[src/rtl/uart_pkg.sv]
// Shared UART definitions: FSM encoding, widths, frame-length helpers.
// Used by both the receive and transmit engines.
package uart_pkg;

    localparam int unsigned K_W   = 19;
    localparam int unsigned SR_W  = 10;
    localparam int unsigned CNT_W = 4;
    localparam int unsigned BITS7 = 7;
    localparam int unsigned BITS8 = 8;

    typedef enum logic [1:0] {
        ST_IDLE  = 2'd0,
        ST_START = 2'd1,
        ST_DATA  = 2'd2
    } uart_state_e;

    function automatic logic [CNT_W-1:0] data_bits(input logic eight);
        return eight ? CNT_W'(BITS8) : CNT_W'(BITS7);
    endfunction

    // Bits after the start bit: data + optional parity + stop.
    function automatic logic [CNT_W-1:0] frame_len(input logic eight, input logic pen);
        return data_bits(eight) + CNT_W'(pen) + CNT_W'(1);
    endfunction

endpackage

[src/rtl/bit_timer.sv]
// Bit-time counter: pulses tick after k cycles, or k>>1 cycles when half=1.
// Counter is held at zero while run is low and reloads on every tick.
module bit_timer
    import uart_pkg::*;
(
    input  logic           clk,
    input  logic           rst,
    input  logic           run,
    input  logic           half,
    input  logic [K_W-1:0] k,
    output logic           tick
);

    logic [K_W-1:0] r_cnt;
    logic [K_W-1:0] w_term;

    assign w_term = half ? (k >> 1) : k;
    assign tick   = run && (r_cnt == (w_term - K_W'(1)));

    always_ff @(posedge clk or negedge rst) begin
        if (!rst) begin
            r_cnt <= '0;
        end else if (!run || tick) begin
            r_cnt <= '0;
        end else begin
            r_cnt <= r_cnt + K_W'(1);
        end
    end

endmodule

[src/rtl/uart_rx_engine.sv]
// UART receive engine: synchronizes rx, finds start bits, deserializes
// 7/8-bit frames with optional parity and reports data plus status flags.
module uart_rx_engine
    import uart_pkg::*;
(
    input  logic           clk,
    input  logic           rst,
    input  logic           rx,
    input  logic           eight,
    input  logic           pen,
    input  logic           ohel,
    input  logic [K_W-1:0] k,
    input  logic           clr,
    output logic [7:0]     data,
    output logic           rx_rdy,
    output logic           perr,
    output logic           ferr,
    output logic           ovf
);

    logic              r_sync1, r_sync2;
    uart_state_e       r_state, w_state_nx;
    logic              r_eight, r_pen, r_ohel;
    logic [K_W-1:0]    r_k;
    logic [CNT_W-1:0]  r_bitcnt;
    logic [SR_W-1:0]   r_sr;
    logic [7:0]        r_data;
    logic              r_rx_rdy, r_perr, r_ferr, r_ovf;

    logic              w_rx, w_run, w_half, w_tick;
    logic              w_start_go, w_shift, w_done;
    logic [CNT_W-1:0]  w_nbits;
    logic [SR_W:0]     w_word, w_frame;
    logic [7:0]        w_data;
    logic              w_par, w_stop, w_perr;

    assign w_rx    = r_sync2;
    assign w_run   = (r_state != ST_IDLE);
    assign w_half  = (r_state == ST_START);
    assign w_nbits = frame_len(r_eight, r_pen);

    bit_timer u_bit_timer (
        .clk  (clk),
        .rst  (rst),
        .run  (w_run),
        .half (w_half),
        .k    (r_k),
        .tick (w_tick)
    );

    // Earlier samples plus the stop sample, realigned so data bit 0 sits at bit 0.
    assign w_word  = {w_rx, r_sr};
    assign w_frame = w_word >> (CNT_W'(SR_W + 1) - w_nbits);
    assign w_data  = {r_eight & w_frame[7], w_frame[6:0]};
    assign w_par   = w_frame[w_nbits - CNT_W'(2)];
    assign w_stop  = w_frame[w_nbits - CNT_W'(1)];
    assign w_perr  = r_pen & ((^w_data) ^ w_par ^ r_ohel);

    always_ff @(posedge clk or negedge rst) begin
        if (!rst) begin
            r_state <= ST_IDLE;
        end else begin
            r_state <= w_state_nx;
        end
    end

    always_comb begin
        w_state_nx = r_state;
        w_start_go = 1'b0;
        w_shift    = 1'b0;
        w_done     = 1'b0;
        case (r_state)
            ST_IDLE: begin
                if (!w_rx) begin
                    w_state_nx = ST_START;
                    w_start_go = 1'b1;
                end
            end
            ST_START: begin
                if (w_tick) begin
                    w_state_nx = w_rx ? ST_IDLE : ST_DATA;
                end
            end
            ST_DATA: begin
                if (w_tick) begin
                    w_shift = 1'b1;
                    if (r_bitcnt == (w_nbits - CNT_W'(1))) begin
                        w_done     = 1'b1;
                        w_state_nx = ST_IDLE;
                    end
                end
            end
            default: w_state_nx = ST_IDLE;
        endcase
    end

    always_ff @(posedge clk or negedge rst) begin
        if (!rst) begin
            r_sync1  <= 1'b1;
            r_sync2  <= 1'b1;
            r_eight  <= 1'b0;
            r_pen    <= 1'b0;
            r_ohel   <= 1'b0;
            r_k      <= '0;
            r_bitcnt <= '0;
            r_sr     <= '0;
        end else begin
            r_sync1 <= rx;
            r_sync2 <= r_sync1;
            if (w_start_go) begin
                r_eight <= eight;
                r_pen   <= pen;
                r_ohel  <= ohel;
                r_k     <= k;
            end
            if (r_state != ST_DATA) begin
                r_bitcnt <= '0;
            end else if (w_shift) begin
                r_bitcnt <= r_bitcnt + CNT_W'(1);
            end
            if (w_shift) begin
                r_sr <= {w_rx, r_sr[SR_W-1:1]};
            end
        end
    end

    // Frame completion takes priority over a simultaneous clear.
    always_ff @(posedge clk or negedge rst) begin
        if (!rst) begin
            r_data   <= '0;
            r_rx_rdy <= 1'b0;
            r_perr   <= 1'b0;
            r_ferr   <= 1'b0;
            r_ovf    <= 1'b0;
        end else if (w_done) begin
            r_data   <= w_data;
            r_rx_rdy <= 1'b1;
            r_perr   <= w_perr;
            r_ferr   <= ~w_stop;
            r_ovf    <= r_rx_rdy & ~clr;
        end else if (clr) begin
            r_rx_rdy <= 1'b0;
            r_perr   <= 1'b0;
            r_ferr   <= 1'b0;
            r_ovf    <= 1'b0;
        end
    end

    assign data   = r_data;
    assign rx_rdy = r_rx_rdy;
    assign perr   = r_perr;
    assign ferr   = r_ferr;
    assign ovf    = r_ovf;

endmodule

[config.mk]
export PLATFORM = ihp-sg13g2
export DESIGN_NAME = uart_rx_engine
export DESIGN_NICKNAME = d
export VERILOG_FILES = /design/src/rtl/uart_pkg.sv /design/src/rtl/bit_timer.sv /design/src/rtl/uart_rx_engine.sv
export SDC_FILE = /design/constraint.sdc
export NUM_CORES = 1
export LEC_CHECK = 0
export ABC_AREA = 1
export BUFFER_PORTS_ARGS = -buffer_cell sg13g2_buf_2
export CAP_MARGIN = 20
export CORE_MARGIN = 30
export CORE_UTILIZATION = 40
export DETAILED_ROUTE_END_ITERATION = 7
export GPL_TIMING_DRIVEN = 0
export SYNTH_ARGS = -nofsm -noshare
export SYNTH_HDL_FRONTEND = slang
export SYNTH_SLANG_ARGS = --single-unit
[constraint.sdc]
create_clock -name clk -period 3 [get_ports clk]
set_clock_uncertainty 0.15 [all_clocks]
set_input_delay 0 -clock clk [delete_from_list [all_inputs] [get_ports clk]]
set_output_delay 0 -clock clk [all_outputs]
set_load 0.01 [all_outputs]
==> impl_results.md, run 1 <==
* Pins over their slew limit at 0
* Clock Tree Root: buf_4
* Hpwl dp at 10700 microns
* Cell taking the most area after synthesis: dfrbpq_1
* Final-report hold violation count at 0
* Final worst-path cycle share at 0.961
* Post-synthesis mux area share at 0.0276
* GRT Metal3 Usage at 0.0808
* Number of remaining DRC errors at 0
* Minimum clock period at 2.88 ns
* Layout cell share with drive strength beyond 1 at 0.153
* Arr. time, crit path at 2.93 ns
* CTS clk-pin slew, worst paths at around 0.030 ns
* Clock latency on the worst-skew pair at roughly 0.33 ns
* YS warnings at 1
* Synth unique cells at 26
* RePlAce Congestion at 0.492
* Final hold slack at 0.0169 ns
* Largest net degree at the start of global routing at 17
* Rows at 35
* DR pass1 iterations at 4
* Ant diodes at 0
* Critical path's slowest cell: dfrbpq_2
* Critical path's largest stage delay at 0.20 ns
* Simple-gate share of the synthesized area at 0.279
* Post-Route Utilization at 0.507
* Antenna-violating nets left at 0
* Synth Cell Area at 0.00722 sq mm
* Nets@finish at 670
* CP required at 3.04 ns
* Crit path max fanout at 8
* Worst min path class: input pin to asynchronous set/reset pin
* Chip width at around 200 microns
* Initial core utilization at 0.408
* Port Buffers at 37
* Overall Global Routing Usage at 0.0512
* Initial drt markers at 146
* Power per cell area at 371 mW/mm^2
* Crit Path Category: flip-flop to flip-flop
* Routed length per instance at 21.8 microns
* Total gr overflow at 0
* Main combinational cell family by area after synthesis: simple AND/OR/NAND/NOR gates
* Die Area at 0.0378 sq mm
* Xor/xnor share of the synthesized area at 0.0502
* Most used cell, CP: nand2_2
* Clk sinks at 70
* Post-route total power at 3.34 mW
* Final setup TNS at 0 ns
* Max-cap violations at 0
* Setup crit start kind: flip-flop
* Number of max-fanout violations in the final report at 1
* Commonest non-fill, non-tap cells in the layout: nand2_1, inv_1, dfrbpq_1
* Num CTS Buffers at 17
* Mean Syn Cell Area at roughly 14 sq um
* Vias per cell at 5.62
* Post-synth top area share at 0.475
* Failing checks: fanout limit
* Num tapcells at 0
* Ranking of synthesized cells by area: dfrbpq_1, nand2_1, nor2_1, o21ai_1, inv_1
* Commonest non-fill, non-tap cell in the layout: nand2_1
* Leak at 598 nW
* First-pass GRT wire length at between 20000 and 25000 microns
* Metal2 GRT Util at 0.129
* Crit end category: flip-flop
* Grt Metal4 use at 0.000841
* H-tree Lvls at 4
* Most Crowded Layer GR: Metal2
* Core Box Area at 0.0177 sq mm
* Ports at 38
* Maximum vdd drop at roughly 5700 uV
* Setup violations, final at 0
* Flops & latches, synth at 70
* Synthesized net count at 532
* Die Ht at 194 microns
* Status: finished, violations left
* Max Fclk at approximately 350 MHz
* Slew HR at 0.867
* Worst slew pin tran at 0.334 ns
* Vias in the first global route at 3641
* Fin area at 0.00898 sq mm
* Sequential area share after synthesis at 0.475
* TritonCTS clock tree: done
* Synth-to-layout area growth at 24.4%
* Total Wirelength at 14200 microns
* Initial antenna violation count at 0
* Compound-Gate Fraction of Synth Area at 0.0826
* Routed via count at 3663
* R2R Setup Slk at 0.12 ns
* Max Root-Sink Buffers at 2
* RSZ-0062 raised after global routing: true
* Post-synthesis instance total at ~510
* Dpl cell area at between 0.007 and 0.008 sq mm
report_power, final:
part           total [mW]  switching [mW]  internal, mW
clock               0.679           0.268         0.411
combinational        1.11           0.629         0.477
sequential           1.55          0.0691          1.48
routing by layer:
layer	up-vias	wire length, microns
Metal1	1949	-
Metal2	1616	7640
Metal3	98	5960
Metal4	0	619
Metal5	-	0
path summary, 6_finish.rpt:
| check | end | from | depth (start not counted) |
|---|---|---|---|
| worst max-delay path | data[2]$_DFFE_PN0P_ | r_state[1]$_DFFE_PN0P_ | 29 |
| worst min-delay path | u_bit_timer.r_cnt[3]$_DFF_PN0_ | rst | 3 |
| worst max register to register | data[2]$_DFFE_PN0P_ | r_state[1]$_DFFE_PN0P_ | 29 |
| worst min register to register | r_sync2$_DFF_PN1_ | r_sync1$_DFF_PN1_ | 0 |
| max in group asynchronous | ovf$_DFFE_PN0P_ | rst | 5 |
| min in group clk | r_sync2$_DFF_PN1_ | r_sync1$_DFF_PN1_ | 0 |
worst max-delay path: cells and delay by family (launching register included):
family                 cells  cell delay (ns)
flip-flops                 1             0.20
AND/OR/NAND/NOR           17             1.24
XOR/XNOR                   1             0.11
AO/OA/AOI/OAI              2             0.25
buffers and inverters      9             0.79
synth_stat cells:
master / count
a21oi_1: 13
a221oi_1: 5
a22oi_1: 4
buf_1: 7
buf_4: 6
buf_8: 5
dfrbpq_1: 70
inv_1: 64
inv_2: 1
inv_4: 1
mux2_1: 11
nand2_1: 120
nand2_2: 2
nand2b_1: 7
nand3_1: 28
nand4_1: 4
nor2_1: 62
nor2_2: 2
nor2b_1: 6
nor3_1: 18
nor3_2: 3
nor4_1: 1
o21ai_1: 40
or2_1: 1
xnor2_1: 23
xor2_1: 2
flip-flops by register name, summed over array words and instances (netlist names), 2 cells and up:
signal and cells:
data 8, r_k 19, r_state 2, r_sr 9
r_bitcnt 4, u_bit_timer.r_cnt 19
kinds of logic after synthesis:
family | Yosys count
buffers and inverters | 84
muxes | 11
AOI/OAI and AO/OA | 62
and+or+nand+nor | 254
xor gates and xnor gates | 25
DFF | 70
timing repair:
action	CTS	global route
pin swaps	9	22
setup buffers	15	23
hold buffers	25	0
hold endpoints to repair	27	0
resized for setup	14	23
setup endpoints to repair	40	44
final cells by class:
cell class                      instances  area, sq um
Fill cell                            1031         8730
Sequential cell                        70         3430
Multi-Input combinational cell        352         3220
Timing Repair Buffer                  120         1280
Clock buffer                           17          392
Inverter                               66          367
Buffer                                 17          232
Clock inverter                         10         54.4
through the flow:
stage | std cells | setup slack (ns)
after floorplan | 506 | 0.463
after global placement | 543 | 0.0985
after detailed placement | 567 | -0.445
after CTS | 633 | 0.00210
after global routing | 652 | -0.142
final | 652 | 0.117
(Power assumes the default switching activity.)
==> inputs of run 2 (changes only) <==
- CORE_UTILIZATION: 40 -> 50
- CTS_BUF_LIST: default -> sg13g2_buf_8
- PLACE_DENSITY: default -> 0.7
==> run 2 against run 1 <==
The run still ends with fanout limit unresolved. Power increased by 0.81%. Final area increased by 2.4%. Critical endpoint is now r_bitcnt[0]$_DFFE_PN0P_. Setup slack got worse by 0.057 ns. Highest routed layer unchanged. Largest power group unchanged. Largest cell class unchanged.
==> impl_results.md, run 2 (synthesis gave the netlist of run 1 again) <==
* Arr. time, crit path at between 2 and 3 ns
* DP Cell Count at roughly 570
* Post-Route Utilization at 0.657
* Setup violations, final at 0
* Dpl cell area at 0.00773 sq mm
* Final-report hold violation count at 0
* FF-to-FF path depth at 29
* Nets@finish at 667
* Num tapcells at 0
* Port Buffers at 37
* RePlAce Congestion at 0.497
* Crit Path Category: flip-flop to flip-flop
* Chip width at 180 microns
* Hpwl dp at 10300 microns
* Post-route total power at 3.36 mW
* Layout cell share with drive strength beyond 1 at 0.180
* Antenna-violating nets left at 0
* Failing checks: fanout limit
* Ports at 38
* Hold Startpoint: r_sync1$_DFF_PN1_
* Clock latency on the worst-skew pair at approximately 0.23 ns
* Hold EP: r_sync2$_DFF_PN1_
* RSZ-0062 raised after global routing: true
* Initial drt markers at 200
* Die Area at around 0.032 sq mm
* Ant diodes at 0
* Largest net degree at the start of global routing at 17
* Number of remaining DRC errors at 0
* Pins over their slew limit at 0
* Final Non-Filler Cells at about 650
* Leak at about 360 nW
* R2R Setup Slk at 0.06 ns
* Routed via count at about 3600
* Core Box Area at 0.0140 sq mm
* Overall Global Routing Usage at 0.0584
* Fin area at 0.00920 sq mm
* Commonest non-fill, non-tap cell in the layout: nand2_1
* Final worst-path cycle share at 0.980
* Die Ht at 180 microns
* Synth-to-layout area growth at 27.3%
* Max Fclk at 340 MHz
* Rows at 31
* Minimum clock period at 2.94 ns
* Reg2reg start: r_state[0]$_DFFE_PN0P_
* RR Endpoint: r_bitcnt[0]$_DFFE_PN0P_
* Total Wirelength at 14300 microns
* Critical path's largest stage delay at 0.19 ns
* Regs by FF count: r_k x19, u_bit_timer.r_cnt x19, r_sr x9
* Initial core utilization at 0.516
* Total gr overflow at 0
* Hold Path Depth at 0
* DR pass1 iterations at 4
* CTS clk-pin slew, worst paths at 0.03 ns
* Vias in the first global route at 3667
* First-pass GRT wire length at 22400 microns
* CP required at between 2 and 3 ns
* Vias per cell at 5.55
* Num CTS Buffers at 17
* Worst slew pin tran at 0.306 ns
* Most used cell, CP: nor2_2
* Filler cell count at between 700 and 800
* Routed length per instance at 22.0 microns
* Crit end category: flip-flop
* Max Root-Sink Buffers at 2
* Slew HR at 0.878
* Clock Tree Root: buf_8
* H-tree Lvls at 4
* Crit path max fanout at 8
* Worst min path class: flip-flop to flip-flop
* Critical path's slowest cell: nand3_1
* Setup crit start kind: flip-flop
* Power per cell area at approximately 370 mW/mm^2
* Max-cap violations at 0
* Final hold slack at roughly 0.042 ns
* TritonCTS clock tree: done
* Initial antenna violation count at 0
* Number of max-fanout violations in the final report at 1
* Maximum vdd drop at slightly below 7000 uV
* Status: finished, violations left
* Commonest non-fill, non-tap cells in the layout: nand2_1, inv_1, dfrbpq_1
* Clk sinks at 70
run 2: critical path, delay by kind of cell, from the launching register on:
kind	cells	cell delay, ns
and+or+nand+nor	18	1.38
AOI/OAI and AO/OA	2	0.21
buffers and inverters	9	0.89
DFF	1	0.18
run 2: layout make-up:
cell class,count,area [sq um],area share
flip-flops and latches,70,3430,0.373
multi-input cells,352,3280,0.357
repair buffers,116,1390,0.151
clock buffers,17,401,0.0436
inverters,66,367,0.0399
plain buffers,18,274,0.0298
clock inverters,10,54.4,0.00592
run 2: what timing repair did:
| action | CTS | global route |
|---|---|---|
| cloned | 0 | 0 |
| pin swaps | 8 | 27 |
| hold buffers | 24 | 1 |
| setup buffers | 15 | 16 |
| endpoints found under the setup margin | 42 | 44 |
| gates resized for setup | 9 | 52 |
| hold endpoints to repair | 27 | 3 |
run 2: routing by layer:
metal	wire [microns]	share of wire	up-vias	GRT usage
Metal3	6020	0.42	84	0.0899
Metal1	-	-	1944	-
Metal5	0	0	-	0
Metal2	7910	0.55	1571	0.150
Metal4	369	0.026	0	0
run 2: how the worst max path moves through the flow:
stage | slack [ns] | from | to | depth (start not counted)
floorplan | 0.46 | r_state[0]$_DFFE_PN0P_ | data[5]$_DFFE_PN0P_ | 20
global placement | 0.12 | r_state[0]$_DFFE_PN0P_ | data[6]$_DFFE_PN0P_ | 20
detailed placement | -0.51 | r_state[0]$_DFFE_PN0P_ | u_bit_timer.r_cnt[13]$_DFF_PN0_ | 23
CTS | 0.0006 | r_state[0]$_DFFE_PN0P_ | data[5]$_DFFE_PN0P_ | 24
global route | -0.16 | r_state[0]$_DFFE_PN0P_ | r_sr[7]$_DFFE_PN0P_ | 29
finish | 0.06 | r_state[0]$_DFFE_PN0P_ | r_bitcnt[0]$_DFFE_PN0P_ | 29
run 2: power by group:
part	internal, mW	switching, mW
registers	1.48	0.0660
clock network	0.422	0.267
logic	0.492	0.634
total	2.40	0.967
run 2: through the flow:
stage	worst slack [ns]	TNS, ns
finish	0.0600	0
global route	-0.158	-3.45
CTS	0.000624	0
detailed placement	-0.508	-10.78
global placement	0.120	0
floorplan	0.463	0
==> inputs of run 3 (changes only) <==
- ABC_AREA: 1 -> 0
- PLACE_DENSITY: 0.7 -> 0.69
==> run 3 against run 2 <==
The flow still finishes with violations (fanout limit). Sequential power down 9.7%. Synthesized cell count down 1.8%. Power is 25% lower. Via count rose by 7.8%. Non-clock buffer count rose by 12. Area after synthesis is 18% higher. Core utilization is 6.0 points lower.
==> impl_results.md, run 3 <==
* Total gr overflow at 0
* Routed length per instance at 25.8 microns
* Psw at approximately 0.52 mW
* Final-report hold violation count at 0
* Ant diodes at 0
* Setup violations, final at 0
* Die Area at roughly 0.036 sq mm
* Vias per cell at 6.24
* Regs by FF count: r_k x19, u_bit_timer.r_cnt x19, r_sr x9
* Most common cell in the netlist: dfrbpq_1
* DP Cell Count at 569
* Clk sinks at 70
* Nets@finish at 640
* Power per cell area at 253 mW/mm^2
* Mean Syn Cell Area at 17.1 sq um
* Flops & latches, synth at 70
* Maximum vdd drop at 4680 uV
* Total Wirelength at 16100 microns
* H-tree Lvls at 4
* Comb power frac at 0.172
* Setup crit start kind: flip-flop
* Metal2 Wirelength at roughly 8400 microns
* Initial antenna violation count at 0
* Leak at 493 nW
* Commonest non-fill, non-tap cells in the layout: dfrbpq_1, mux2_1, buf_1
* Final worst-path cycle share at 0.921
* Layout cell share with drive strength beyond 1 at 0.164
* Clock Tree Root: buf_8
* Arr. time, crit path at ~2.7 ns
* Net Sw Frac at 0.206
* Post-synth top cells: dfrbpq_1, mux2_1, nor2_1
* Crit path max fanout at 8
* Failing checks: fanout limit
* Clk pwr share at 0.274
* Fin area at slightly below 0.01 sq mm
* GRT Metal3 Usage at 0.0946
* Detail Route Metal4 WL at 849 microns
* Post-route total power at about 2.5 mW
* First-pass GRT wire length at about 25000 microns
* Synth unique cells at 37
* Port Buffers at 37
* Max Fclk at 362 MHz
* RePlAce Congestion at between 0.5 and 0.6
* Max-cap violations at 0
* Worst slew pin tran at about 0.40 ns
* Grt Metal4 use at 0.00306
* Most Crowded Layer GR: Metal2
* Die Ht at roughly 190 microns
* Largest net degree at the start of global routing at 17
* Num CTS Buffers at 17
* Initial drt markers at 135
* Final setup TNS at 0 ns
* Sequential area share after synthesis at 0.404
* Synthesized net count at 523
* Synth Cell Area at 0.00849 sq mm
* Power share of the sequential group at 0.554
* Routed via count at 3879
* Crit end category: flip-flop
* Synth-to-layout area growth at 17.1%
* Final Non-Filler Cells at 622
* Number of remaining DRC errors at 0
* Chip width at 190 microns
* DR pass1 iterations at 4
* TritonCTS clock tree: done
* Number of max-fanout violations in the final report at 1
* Int Pwr at 2.00 mW
* Worst min path class: flip-flop to flip-flop
* Commonest register cell after synthesis: dfrbpq_1
* Max Root-Sink Buffers at 2
* Antenna-violating nets left at 0
* Minimum clock period at 2.76 ns
* Crit Path Category: flip-flop to flip-flop
* Ports at 38
* Post-synth top area share at 0.404
* Pins over their slew limit at 0
* Metal2 GRT Util at 0.151
* Ranking of synthesized cells by area: dfrbpq_1, mux2_1, xnor2_1, buf_8, nor2_1
* RSZ-0062 raised after global routing: false
* Clock latency on the worst-skew pair at 0.23 ns
* Status: finished, violations left
* Dpl cell area at 0.00908 sq mm
* CP required at 2.96 ns
* Cell taking the most area after synthesis: dfrbpq_1
* Post-synthesis instance total at 497
* Commonest non-fill, non-tap cell in the layout: dfrbpq_1
* Overall Global Routing Usage at 0.0606
* Metal3 WL at 6830 microns
* Core Box Area at 0.0167 sq mm
* Rows at 34
* Hpwl dp at approximately 12000 microns
* Vias in the first global route at ~3900
* YS warnings at 1
* Initial core utilization at 0.510
* Post-Route Utilization at 0.597
* Num tapcells at 0
* CTS clk-pin slew, worst paths at 0.03 ns
* Slew HR at 0.840
run 3: changes by cell type after synthesis, sizes merged, moves of 11 or more:
cell,previous run,this run
inv,66,18
nand2,122,33
nand3,28,17
mux2,11,64
buf,18,48
nor2,64,43
and2,0,12
o21ai,40,29
xor2,2,15
run 3: routing by layer:
layer,vias to the layer above,share of wire
Metal5,-,0
Metal4,0,0.053
Metal3,132,0.43
Metal2,1741,0.52
Metal1,2006,-
run 3: area by class of cell:
cell class / count / area, sq um
fillers: 849 / 6710
multi-input cells: 361 / 4250
flip-flops and latches: 70 / 3430
repair buffers: 98 / 1000
plain buffers: 48 / 711
clock buffers: 17 / 401
inverters: 18 / 98.0
clock inverters: 10 / 54.4
run 3: path summary, 6_finish.rpt:
path	from	end	slack (ns)	cells past startpoint
setup reg to reg	r_state[0]$_DFFE_PN0P_	data[1]$_DFFE_PN0P_	0.24	17
min in group asynchronous	rst	r_sync2$_DFF_PN1_	0.12	3
setup / recovery	r_state[0]$_DFFE_PN0P_	data[1]$_DFFE_PN0P_	0.24	17
max in group asynchronous	rst	rx_rdy$_DFFE_PN0P_	1.98	5
hold / removal	r_sync1$_DFF_PN1_	r_sync2$_DFF_PN1_	0.04	0
hold reg to reg	r_sync1$_DFF_PN1_	r_sync2$_DFF_PN1_	0.04	0
run 3: per-stage QoR:
stage	setup WS (ns)	hold WS [ns]
after detailed placement	0.124	-0.0374
after global routing	0.0363	0.0520
after CTS	0.118	0.0421
after floorplan	0.829	-0.0992
after global placement	0.659	-0.0358
final	0.237	0.0420
run 3: critical path, stage by stage (launching register included):
cell and delay, ns:
dfrbpq_1 0.19, buf_8 0.08, nor2b_1 0.11, buf_2 0.14, buf_2 0.11, buf_1 0.20, buf_2 0.15, buf_1 0.19
nand3_1 0.13, o21ai_1 0.09, o21ai_1 0.08, a221oi_1 0.19, nor2b_2 0.19, and4_1 0.18, buf_8 0.09, buf_16 0.06
buf_2 0.13, mux2_1 0.18
run 3: cell families after synthesis:
logic type	count (synthesis)	synth area share
compound gates	63	0.0754
xor+xnor	46	0.0786
buf+inv	66	0.0953
flops	70	0.404
mux	64	0.138
simple gates	188	0.209
run 3: timing repair:
item / 4_1_cts / 5_1_grt
setup buffers: 0 / 2
resized for setup: 0 / 2
endpoints found under the setup margin: 0 / 9
hold buffers: 24 / 0
hold endpoints to repair: 27 / 0
run 3: power by group through the flow:
stage	Sequential [mW]	Clock, mW	Combinational [mW]
floorplan	1.40	0	0.317
CTS	1.40	0.713	0.433
global placement	1.40	0	0.383
detailed placement	1.41	0	0.410
global route	1.40	0.745	0.473
finish	1.40	0.691	0.434
